### config.mk
export PLATFORM = ihp-sg13g2
export DESIGN_NAME = phase_countdown_timer
export DESIGN_NICKNAME = d
export VERILOG_FILES = /design/src/rtl/phase_countdown_timer.sv
export SDC_FILE = /design/constraint.sdc
export NUM_CORES = 1
export LEC_CHECK = 0
export BUFFER_PORTS_ARGS = -buffer_cell sg13g2_buf_4
export CORE_MARGIN = 22
export CORE_UTILIZATION = 62
export CTS_BUF_LIST = sg13g2_buf_2
export DETAILED_ROUTE_END_ITERATION = 8
export GPL_TIMING_DRIVEN = 0
export HOLD_SLACK_MARGIN = 0.02
export PLACE_DENSITY = 0.95
export RECOVER_POWER = 50
export SLEW_MARGIN = 20
export SYNTH_ARGS = -nofsm -noshare
export SYNTH_HDL_FRONTEND = slang
export SYNTH_SLANG_ARGS = --single-unit
### constraint.sdc
create_clock -name clk -period 2.55 [get_ports clk]
set_input_delay 0.255 -clock clk [delete_from_list [all_inputs] [get_ports clk]]
set_output_delay 0.255 -clock clk [all_outputs]
set_load 0.02 [all_outputs]
### src/rtl/phase_countdown_timer.sv
// Loadable phase down-counter driven by a 1 Hz tick, with reload register,
// one-shot/auto-reload expiry, hold/restart/abort and a saturating BCD image.
module phase_countdown_timer #(
  parameter int unsigned pWIDTH       = 7,
  parameter int unsigned pDEFAULT_VAL = 99,
  parameter int unsigned pPRE_LAST    = 1,
  parameter int unsigned pAUTO_RELOAD = 1,
  parameter int unsigned pBCD_DIGITS  = 2
) (
  input  logic                     clk,
  input  logic                     rst,
  input  logic                     tick,
  input  logic                     start,
  input  logic                     stop,
  input  logic                     hold,
  input  logic                     load,
  input  logic [pWIDTH-1:0]        load_val,
  output logic [pWIDTH-1:0]        count,
  output logic [4*pBCD_DIGITS-1:0] bcd,
  output logic                     busy,
  output logic                     last,
  output logic                     pre_last,
  output logic                     done
);

  typedef enum logic {IDLE, RUN} state_t;

  localparam logic [pWIDTH-1:0] DEFAULT_VAL = pWIDTH'(pDEFAULT_VAL);
  localparam logic [pWIDTH-1:0] PRE_LAST    = pWIDTH'(pPRE_LAST);
  localparam int unsigned       BCD_W       = 4 * pBCD_DIGITS;
  localparam int unsigned       BCD_MAX     = 10**pBCD_DIGITS - 1;

  state_t              state_q, state_d;
  logic [pWIDTH-1:0]   reload_q, reload_d;
  logic [pWIDTH-1:0]   count_q, count_d;
  logic                done_q, done_d;
  logic [pWIDTH-1:0]   reload_val;
  logic [BCD_W-1:0]    bcd_work;

  // A load in the same cycle as a (re)start or reload takes effect immediately.
  assign reload_val = load ? load_val : reload_q;

  always_ff @(posedge clk or posedge rst) begin
    if (rst) begin
      state_q  <= IDLE;
      reload_q <= DEFAULT_VAL;
      count_q  <= DEFAULT_VAL;
      done_q   <= 1'b0;
    end else begin
      state_q  <= state_d;
      reload_q <= reload_d;
      count_q  <= count_d;
      done_q   <= done_d;
    end
  end

  always_comb begin
    state_d  = state_q;
    count_d  = count_q;
    reload_d = reload_val;
    done_d   = 1'b0;
    case (state_q)
      IDLE: begin
        if (start) begin
          state_d = RUN;
          count_d = reload_val;
        end else if (load) begin
          count_d = load_val;
        end
      end
      RUN: begin
        if (stop) begin
          state_d = IDLE;
          count_d = reload_val;
        end else if (start) begin
          count_d = reload_val;
        end else if (!hold && tick) begin
          if (count_q != '0) begin
            count_d = count_q - pWIDTH'(1);
          end else begin
            done_d = 1'b1;
            if (pAUTO_RELOAD != 0) count_d = reload_val;
            else                   state_d = IDLE;
          end
        end
      end
      default: state_d = IDLE;
    endcase
  end

  // Double dabble; digits above the display range are handled by saturation.
  always_comb begin
    bcd_work = '0;
    for (int unsigned i = 0; i < pWIDTH; i++) begin
      for (int unsigned d = 0; d < pBCD_DIGITS; d++) begin
        if (bcd_work[4*d +: 4] >= 4'd5) bcd_work[4*d +: 4] = bcd_work[4*d +: 4] + 4'd3;
      end
      bcd_work = {bcd_work[BCD_W-2:0], count_q[pWIDTH-1-i]};
    end
    if (32'(count_q) > BCD_MAX) bcd_work = {pBCD_DIGITS{4'h9}};
  end

  assign bcd      = bcd_work;
  assign count    = count_q;
  assign busy     = (state_q == RUN);
  assign last     = busy && (count_q == '0);
  assign pre_last = busy && (count_q == PRE_LAST);
  assign done     = done_q;

endmodule

==> results.ini, run 1 <==
[clocking]
cts_max_level=2
clk_path_buf_depth=2
clock_sinks=16
cts_setup_buffers=0
clkTransAtPathRegs_ns=0.04
ctsHoldBuffers=0
cts_root_buf=buf_2
cts_tree=built
numCtsBuffers=5
ctsResizeCount=0
worstSkewPairLatency_ns=0.19

[worst_setup_path]
startpoint=count[5]
required_ns=2.30
critPathKind=register to output port
reg2reg_depth=8
path_cells=buf_4, buf_1, buf_2, buf_1, nor2b_1, nand3_1, o21ai_1, a21oi_1, o21ai_1, buf_4
r2r_start=count[4]
cp_slowest_cell=nor2b_1
worstReg2RegEnd=count[5]
r2r_setup_slack_ns=1.17
cp.arrival_ns=1.59
startpoint_type=register
crit_fanout=8
endpoint_kind=output port
cpPeakStageDelay_ns=0.20

[layout]
multi_input_area_um2=1550
fillerInstances=160
syn_to_final_growth_pct=21.9
design_area_um2=3120
seq_area_um2=784
antennaDiodeCount=0
final_nets=265
drive_gt1_share_pct=17.3
finalNonFillerCells=249
final_common_cell=buf_4
most-common-layout-cells=buf_4 (26), buf_1 (24), nor2_1 (17), a21oi_1 (17)

[min_path]
holdPathEnd=reload_q[4]
hold_start=load_val[4]
holdPathStages=2
hold_path_class=input pin to register

[placed_design]
place_congestion=0.535
hpwl_um=5410
dp.cells=244
place_area_um2=3120
io_buffers=30

[power_and_ir_drop]
peakVddDrop_uv=2070
total_power_mw=0.970
p_per_area_nw_per_um2=310
p_leak_nw=69.2

[drt]
wl_per_cell_um=26.9
avgViaCountPerCell=7.11
totalWireLength_um=6700
route.vias.total=1771
drc_errors=0
drtAntennaViolNets=0
dr.pass1.iters=4
drt_iter0_markers=262

[synth]
synth_nets=212
syn-instance-count=198
ys_warn_count=1
synth_area_per_cell_um2=12.9
netlist_area_um2=2560
yosysSeqAreaShare_pct=30.6
synth_cell_types=29
ys_ff_latch=16

[floorplanning]
die_w_um=108
tapCellCount=0
io-pin-count=33
core_region_area_um2=3860
start_util_pct=66.4
die-area_um2=11700
placementRows=16
die_y_um=108

[grt]
grt_pass1_wl_um=10800
grt_pass1_vias=1674
antenna_found_initial=0
grt.overflow.total=0
grtUsageTotal_pct=8.05
grt_max_degree=9

[timing]
skew_ns=0.0106
timing.hold.ws_ns=0.292
hold_viol_final=0
relSlewSlack_pct=89.7
setup_tns_ns=0
setup-violations-final=0
drv_fanout=0
period_share_pct=72.3
max_freq_mhz=543
worst_slew_pin_slew_ns=0.259
min_period_ns=1.84
grt_setup_unrepaired=no
slew_violations=0

[outcome]
status=completed

[run]
cap_viol_max_count=0

## synth_stat cells
master     n  share of area, %
a21o_1     6               3.0
a21oi_1   17               6.0
a221oi_1   8               4.5
a22oi_1    8               3.4
and2_1     6               2.1
buf_1      3              0.85
buf_2      8               2.8
buf_4      2               1.1
buf_8      1              0.92
dfrbpq_1  16                31
inv_1     16               3.4
mux2_1     7               5.0
nand2_1   14               4.0
nand2_2    1              0.42
nand2b_1   8               2.8
nand3_1    9               3.2
nand3b_1   3               1.5
nor2_1    17               4.8
nor2_2     1              0.42
nor2b_1    9               3.2
nor3_1     6               2.1
nor3_2     1              0.64
nor4_1     4               1.7
o21ai_1   16               5.7
or2_1      1              0.35
or3_1      2              0.99
or4_1      2               1.1
xnor2_1    5               2.8
xor2_1     1              0.57
## worst max path at each step
stage	to	depth (start not counted)
2_1_floorplan	bcd[3]	6
3_3_place_gp	bcd[3]	7
3_5_place_dp	bcd[1]	10
4_1_cts	bcd[1]	10
5_1_grt	bcd[1]	10
6_report	bcd[1]	10
## state kept, by name, indices dropped and copies added, names as in the netlist
signal	flops
reload_q	7
count	7
done	1
busy	1
## critical path: cells and delay by family (launching register included)
family,cells,cell delay [ns]
flip-flops,1,0.18
AND/OR/NAND/NOR,2,0.31
buffers and inverters,5,0.71
AO/OA/AOI/OAI,3,0.20
## routing by layer
| metal | global-route usage [%] | wire, µm | vias to the layer above |
|---|---|---|---|
| Metal1 | - | - | 805 |
| Metal2 | 21.1 | 3110 | 799 |
| Metal3 | 11.8 | 2850 | 161 |
| Metal4 | 0.603 | 717 | 6 |
| Metal5 | 0 | 16 | - |
## where the power goes
part	internal, mW	switching [mW]
Clock	0.0388	0.0573
Combinational	0.209	0.277
Sequential	0.373	0.0145
Total	0.621	0.349
## stage by stage
stage,util [%],setup slack [ns]
2_1_floorplan,-,1.34
3_3_place_gp,77.7,1.24
3_5_place_dp,80.7,0.935
4_1_cts,81.9,0.717
6_report,80.9,0.707
5_1_grt,80.9,0.572
## final cells by class
type / count / share of cell area, %
Buffer: 14 / 4.47
Clock buffer: 5 / 1.45
Inverter: 16 / 2.79
Multi-Input combinational cell: 152 / 49.5
Sequential cell: 16 / 25.1
Timing Repair Buffer: 46 / 16.7
## cells by family (layout without fill, tap and decap cells)
family,Yosys count,after routing,synth area share [%]
AND/OR/NAND/NOR,84,84,29.4
AO/OA/AOI/OAI,55,55,22.6
buffers and inverters,30,81,9.13
flip-flops,16,16,30.6
multiplexers,7,7,4.95
XOR/XNOR,6,6,3.40
Power figures use the tool's default switching activity.
==> run 2: changes to the inputs <==
--- a/config.mk
+++ b/config.mk
@@ -6,13 +6,14 @@
 export NUM_CORES = 1
 export LEC_CHECK = 0
 export BUFFER_PORTS_ARGS = -buffer_cell sg13g2_buf_4
+export CORE_ASPECT_RATIO = 1.2
 export CORE_MARGIN = 22
-export CORE_UTILIZATION = 62
+export CORE_UTILIZATION = 52
 export CTS_BUF_LIST = sg13g2_buf_2
 export DETAILED_ROUTE_END_ITERATION = 8
 export GPL_TIMING_DRIVEN = 0
 export HOLD_SLACK_MARGIN = 0.02
-export PLACE_DENSITY = 0.95
+export PLACE_DENSITY = 0.85
 export RECOVER_POWER = 50
 export SLEW_MARGIN = 20
 export SYNTH_ARGS = -nofsm -noshare
==> constraint.sdc (replaced) <==
create_clock -name clk -period 1.51 [get_ports clk]
set_input_delay 0.151 -clock clk [delete_from_list [all_inputs] [get_ports clk]]
set_output_delay 0.151 -clock clk [all_outputs]
set_load 0.02 [all_outputs]
==> results.ini, run 2 (synthesis results as in run 1) <==
[worst_setup_path]
cp.arrival_ns=1.28  ; -0.31 ns
startpoint_type=register
crit_fanout=8  ; unchanged
critPathKind=register to output port
required_ns=1.36  ; -0.94 ns
endpoint_kind=output port

[drt]
drt_iter0_markers=138  ; -47%
wl_per_cell_um=24.0  ; -11%
wl_metal2_um=3180  ; +2.2%
dr.pass1.iters=4  ; unchanged
route.vias.total=1588  ; -10%
drtAntennaViolNets=0  ; unchanged
wl_metal3_um=2460  ; -14%
wl_metal4_um=334  ; -53%
drc_errors=0  ; unchanged
avgViaCountPerCell=6.38  ; -10%
totalWireLength_um=5970  ; -11%

[power_and_ir_drop]
power_frac_comb_pct=51.7  ; +1.6 points
p_int_mw=1.12  ; +81%
peakVddDrop_uv=4640  ; +120%
p_leak_nw=117  ; +70%
p_per_area_nw_per_um2=515  ; +66%
pwr-share-clk_pct=9.5  ; -0.4 points
swShare_pct=33.7  ; -2.3 points
p_switching_mw=0.571  ; +64%
p_seq_share_pct=38.8  ; -1.2 points

[layout]
final_nets=265  ; unchanged
multi_input_area_um2=1560  ; +0.94%
fin_util_pct=68.2  ; -13 points
seq_area_um2=789  ; +0.69%
final_common_cell=buf_4
finalNonFillerCells=249  ; unchanged
most-common-layout-cells=buf_4 (32), nor2_1 (17), a21oi_1 (17)
syn_to_final_growth_pct=28.3
drive_gt1_share_pct=24.9  ; +7.6 points
antennaDiodeCount=0  ; unchanged
fillerInstances=259  ; +62%

[timing]
relSlewSlack_pct=90.0  ; +0.37 points
timing.hold.ws_ns=0.175  ; -0.117 ns
worst_slew_pin_slew_ns=0.250  ; -0.00932 ns
min_period_ns=1.43
skew_ns=0.00864  ; -0.00198 ns
drv_fanout=0  ; unchanged
max_freq_mhz=700
fin_ws_ns=0.0808  ; -0.626 ns
period_share_pct=94.7
setup_tns_ns=0  ; unchanged
setup-violations-final=0  ; unchanged
hold_viol_final=0  ; unchanged
slew_violations=0  ; unchanged

[floorplanning]
io-pin-count=33  ; unchanged
die_y_um=121  ; +12%
die-area_um2=13100  ; +11%
core_region_area_um2=4830  ; +25%
start_util_pct=53.1  ; -13 points
placementRows=20  ; +4
tapCellCount=0  ; unchanged
die_w_um=108  ; -0.19%

[clocking]
clock_sinks=16  ; unchanged
clk_path_buf_depth=2  ; unchanged
cts_setup_buffers=0  ; unchanged
cts_tree=built
clkTransAtPathRegs_ns=0.06  ; +0.02 ns
numCtsBuffers=5  ; unchanged
cts_root_buf=buf_2
worstSkewPairLatency_ns=0.19  ; about the same
cts_max_level=2  ; unchanged
ctsHoldBuffers=0  ; unchanged

[placed_design]
hpwl_um=4810  ; -11%
place_congestion=0.496  ; -7.2%
io_buffers=30  ; unchanged
dp.cells=244  ; unchanged
dp_slack_ns=0.00488  ; -0.930 ns

[grt]
antenna_found_initial=0  ; unchanged
grt_max_degree=9  ; unchanged
grtUsageTotal_pct=6.42  ; -1.6 points
grt_pass1_vias=1539  ; -8.1%
grt.overflow.total=0  ; unchanged
grt_pass1_wl_um=9400  ; -13%

[min_path]
hold_path_class=input pin to register

[run]
cap_viol_max_count=0  ; unchanged

[outcome]
status=completed

[run 2: cell types whose count changed in the layout (fill, tap and decap cells not counted), moves of 2 or more]
cell      change
buf_8         +6
dfrbpq_2      +3
buf_1        -14
buf_2         +2
buf_4         +6
dfrbpq_1      -3
[run 2: final timing paths]
path | from | endpoint | slack, ns | cells past startpoint
setup reg to reg | busy | count[5] | 0.19 | 8
hold / removal | load | reload_q[6] | 0.18 | 2
max in group asynchronous | rst | count[0] | 0.90 | 3
min in group asynchronous | rst | reload_q[6] | 0.57 | 3
hold reg to reg | reload_q[6] | reload_q[6] | 0.33 | 2
setup / recovery | count[3] | bcd[1] | 0.08 | 10
[run 2: routing by layer]
layer / GRT usage [%] / vias to the layer above / part of all wire, %
Metal2: 18.3 / 721 / 53
Metal1: - / 805 / -
Metal5: 0 / - / 0
Metal3: 8.69 / 62 / 41
Metal4: 0.309 / 0 / 5.6
[run 2: power by group through the flow]
stage / Combinational [mW] / Clock (mW) / Sequential [mW]
finish: 0.875 / 0.161 / 0.657
global route: 0.943 / 0.176 / 0.660
CTS: 0.831 / 0.162 / 0.653
detailed placement: 0.799 / 0 / 0.660
global placement: 0.759 / 0 / 0.659
floorplan: 0.494 / 0 / 0.664
[run 2: repair_timing]
item,CTS,global route
endpoints found under the setup margin,8,6
pin swaps,0,4
gates resized for setup,12,15
[run 2: layout make-up]
cell class / count / area share [%]
Buffer: 14 / 5.35
Timing Repair Buffer: 46 / 19.2
Multi-Input combinational cell: 152 / 47.4
Clock buffer: 5 / 1.38
Inverter: 16 / 2.65
Sequential cell: 16 / 24.0
[run 2: stage by stage]
stage	area (µm²)	power (mW)
2_1_floorplan	2560	1.16
3_3_place_gp	3000	1.42
3_5_place_dp	3120	1.46
4_1_cts	3220	1.65
5_1_grt	3290	1.78
6_report	3290	1.69
[run 2: critical path, cell delays in order (launching register included)]
cell and delay [ns]:
dfrbpq_2 0.20, buf_2 0.08, buf_4 0.11, buf_8 0.08
buf_8 0.08, xor2_1 0.11, nand3_1 0.09, a21oi_1 0.09
a21oi_1 0.06, o21ai_1 0.06, buf_4 0.13
==> run 3: changes to the inputs <==
==> constraint.sdc (replaced) <==
create_clock -name clk -period 1.51 [get_ports clk]
set_input_delay 0.0755 -clock clk [delete_from_list [all_inputs] [get_ports clk]]
set_output_delay 0.0755 -clock clk [all_outputs]
set_load 0.02 [all_outputs]
==> results.ini, run 3 (synthesis results as in run 1) <==
[timing]
timing.hold.ws_ns=0.0990  ; -0.0762 ns
period_share_pct=94.7  ; about the same
worst_slew_pin_slew_ns=0.232  ; -0.0180 ns
slew_violations=0  ; unchanged
hold_viol_final=0  ; unchanged
max_freq_mhz=699  ; about the same
relSlewSlack_pct=90.8  ; +0.72 points
min_period_ns=1.43  ; +0.000496 ns
skew_ns=0.00672  ; -0.00192 ns
drv_fanout=0  ; unchanged
setup-violations-final=0  ; unchanged

[floorplanning]
die-area_um2=13100  ; unchanged
io-pin-count=33  ; unchanged
start_util_pct=53.1  ; unchanged
die_y_um=121  ; unchanged
tapCellCount=0  ; unchanged
core_region_area_um2=4830  ; unchanged
die_w_um=108  ; unchanged
placementRows=20  ; unchanged

[clocking]
clock_sinks=16  ; unchanged
clkTransAtPathRegs_ns=0.06  ; about the same
ctsHoldBuffers=0  ; unchanged
cts_root_buf=buf_2
cts_tree=built
numCtsBuffers=5  ; unchanged
worstSkewPairLatency_ns=0.19  ; about the same
cts_max_level=2  ; unchanged
clk_path_buf_depth=2  ; unchanged
cts_setup_buffers=0  ; unchanged

[worst_setup_path]
endpoint_kind=output port
cpMostUsedCell=buf_4
cp.arrival_ns=1.35  ; +0.07 ns
startpoint_type=register
path_buf_inv=5  ; unchanged
path_delay_family=buffers and inverters
critPathKind=register to output port
cpPeakStageDelay_ns=0.20  ; about the same
crit_fanout=8  ; unchanged
required_ns=1.43  ; +0.07 ns
r2r_setup_slack_ns=0.20  ; about the same
path_cells=buf_2, buf_4, buf_2, buf_4, xor2_1, nand3_1, a21oi_1, a21oi_1, o21ai_1, buf_4
cp_slowest_cell=dfrbpq_1

[drt]
wl_metal2_um=3010  ; -5.3%
route.vias.total=1614  ; +1.6%
wl_per_cell_um=23.7  ; -1.0%
drt_iter0_markers=162  ; +17%
wl_metal3_um=2430  ; -0.90%
totalWireLength_um=5910  ; -1.0%
drc_errors=0  ; unchanged
drtAntennaViolNets=0  ; unchanged
wl_metal4_um=462  ; +38%
dr.pass1.iters=4  ; unchanged
avgViaCountPerCell=6.48  ; +1.6%

[grt]
grt_pass1_vias=1529  ; -0.65%
antenna_found_initial=0  ; unchanged
grtUsageTotal_pct=6.41  ; -0.0080 points
grt.overflow.total=0  ; unchanged
grt_pass1_wl_um=9370  ; -0.23%
grt_max_degree=9  ; unchanged

[power_and_ir_drop]
total_power_mw=1.64  ; -2.9%
p_leak_nw=118  ; +0.33%
peakVddDrop_uv=4620  ; -0.37%
p_per_area_nw_per_um2=513  ; -0.33%

[placed_design]
io_buffers=30  ; unchanged
dp.cells=244  ; unchanged
place_congestion=0.496  ; unchanged
hpwl_um=4810  ; unchanged
place_area_um2=3120  ; unchanged

[layout]
drive_gt1_share_pct=22.1  ; -2.8 points
final_nets=265  ; unchanged
design_area_um2=3210  ; -2.5%
multi_input_area_um2=1550  ; -0.70%
finalNonFillerCells=249  ; unchanged
final_common_cell=buf_4
antennaDiodeCount=0  ; unchanged
most-common-layout-cells=buf_4 (34), nor2_1 (17), a21oi_1 (17)
syn_to_final_growth_pct=25.1
fillerInstances=271  ; +4.6%
seq_area_um2=784  ; -0.69%

[outcome]
status=completed

[min_path]
hold_path_class=input pin to register

[run]
cap_viol_max_count=0  ; unchanged

==> run 3: cell types whose count changed in the layout (fill, tap and decap cells not counted) <==
| cell | delta |
|---|---|
| buf_8 | -5 |
| buf_1 | +3 |
| dfrbpq_1 | +3 |
| dfrbpq_2 | -3 |
| buf_4 | +2 |
| nor4_1 | +1 |
| nor4_2 | -1 |
==> run 3: final timing paths <==
| kind | from | end | depth (start not counted) |
|---|---|---|---|
| max | count[3] | bcd[1] | 10 |
| min | load | reload_q[6] | 2 |
| max reg2reg | busy | count[5] | 8 |
| min reg2reg | reload_q[6] | reload_q[6] | 2 |
| max in group asynchronous | rst | count[1] | 3 |
| min in group asynchronous | rst | reload_q[6] | 3 |
==> run 3: stage by stage <==
step            TNS, ns  util, %  setup slack, ns
2_1_floorplan         0        -            0.463
3_3_place_gp          0     62.1            0.373
3_5_place_dp          0     64.5           0.0804
4_1_cts               0     65.7          0.00886
5_1_grt        -0.00325     66.4         -0.00325
6_report              0     66.4           0.0803
==> run 3: timing repair <==
item / CTS / global route
setup endpoints to repair: 4 / 5
cloned: 0 / 0
gates resized for setup: 5 / 8
==> run 3: layout make-up <==
class	count	area share [%]
plain buffers	14	5.04
clock buffers	5	1.41
inverters	16	2.72
multi-input cells	152	48.3
flip-flops and latches	16	24.4
repair buffers	46	18.1
==> run 3: power by group <==
group	switching, mW	internal (mW)
clock network	0.0954	0.0655
logic	0.443	0.388
registers	0.0215	0.631
==> run 3: routing by layer <==
layer   global-route usage [%]  share of wire (%)  vias to the layer above
Metal3                    8.64                 41                       81
Metal1                       -                  -                      805
Metal5                       0                  0                        -
Metal2                    18.4                 51                      728
Metal4                   0.309                7.8                        0
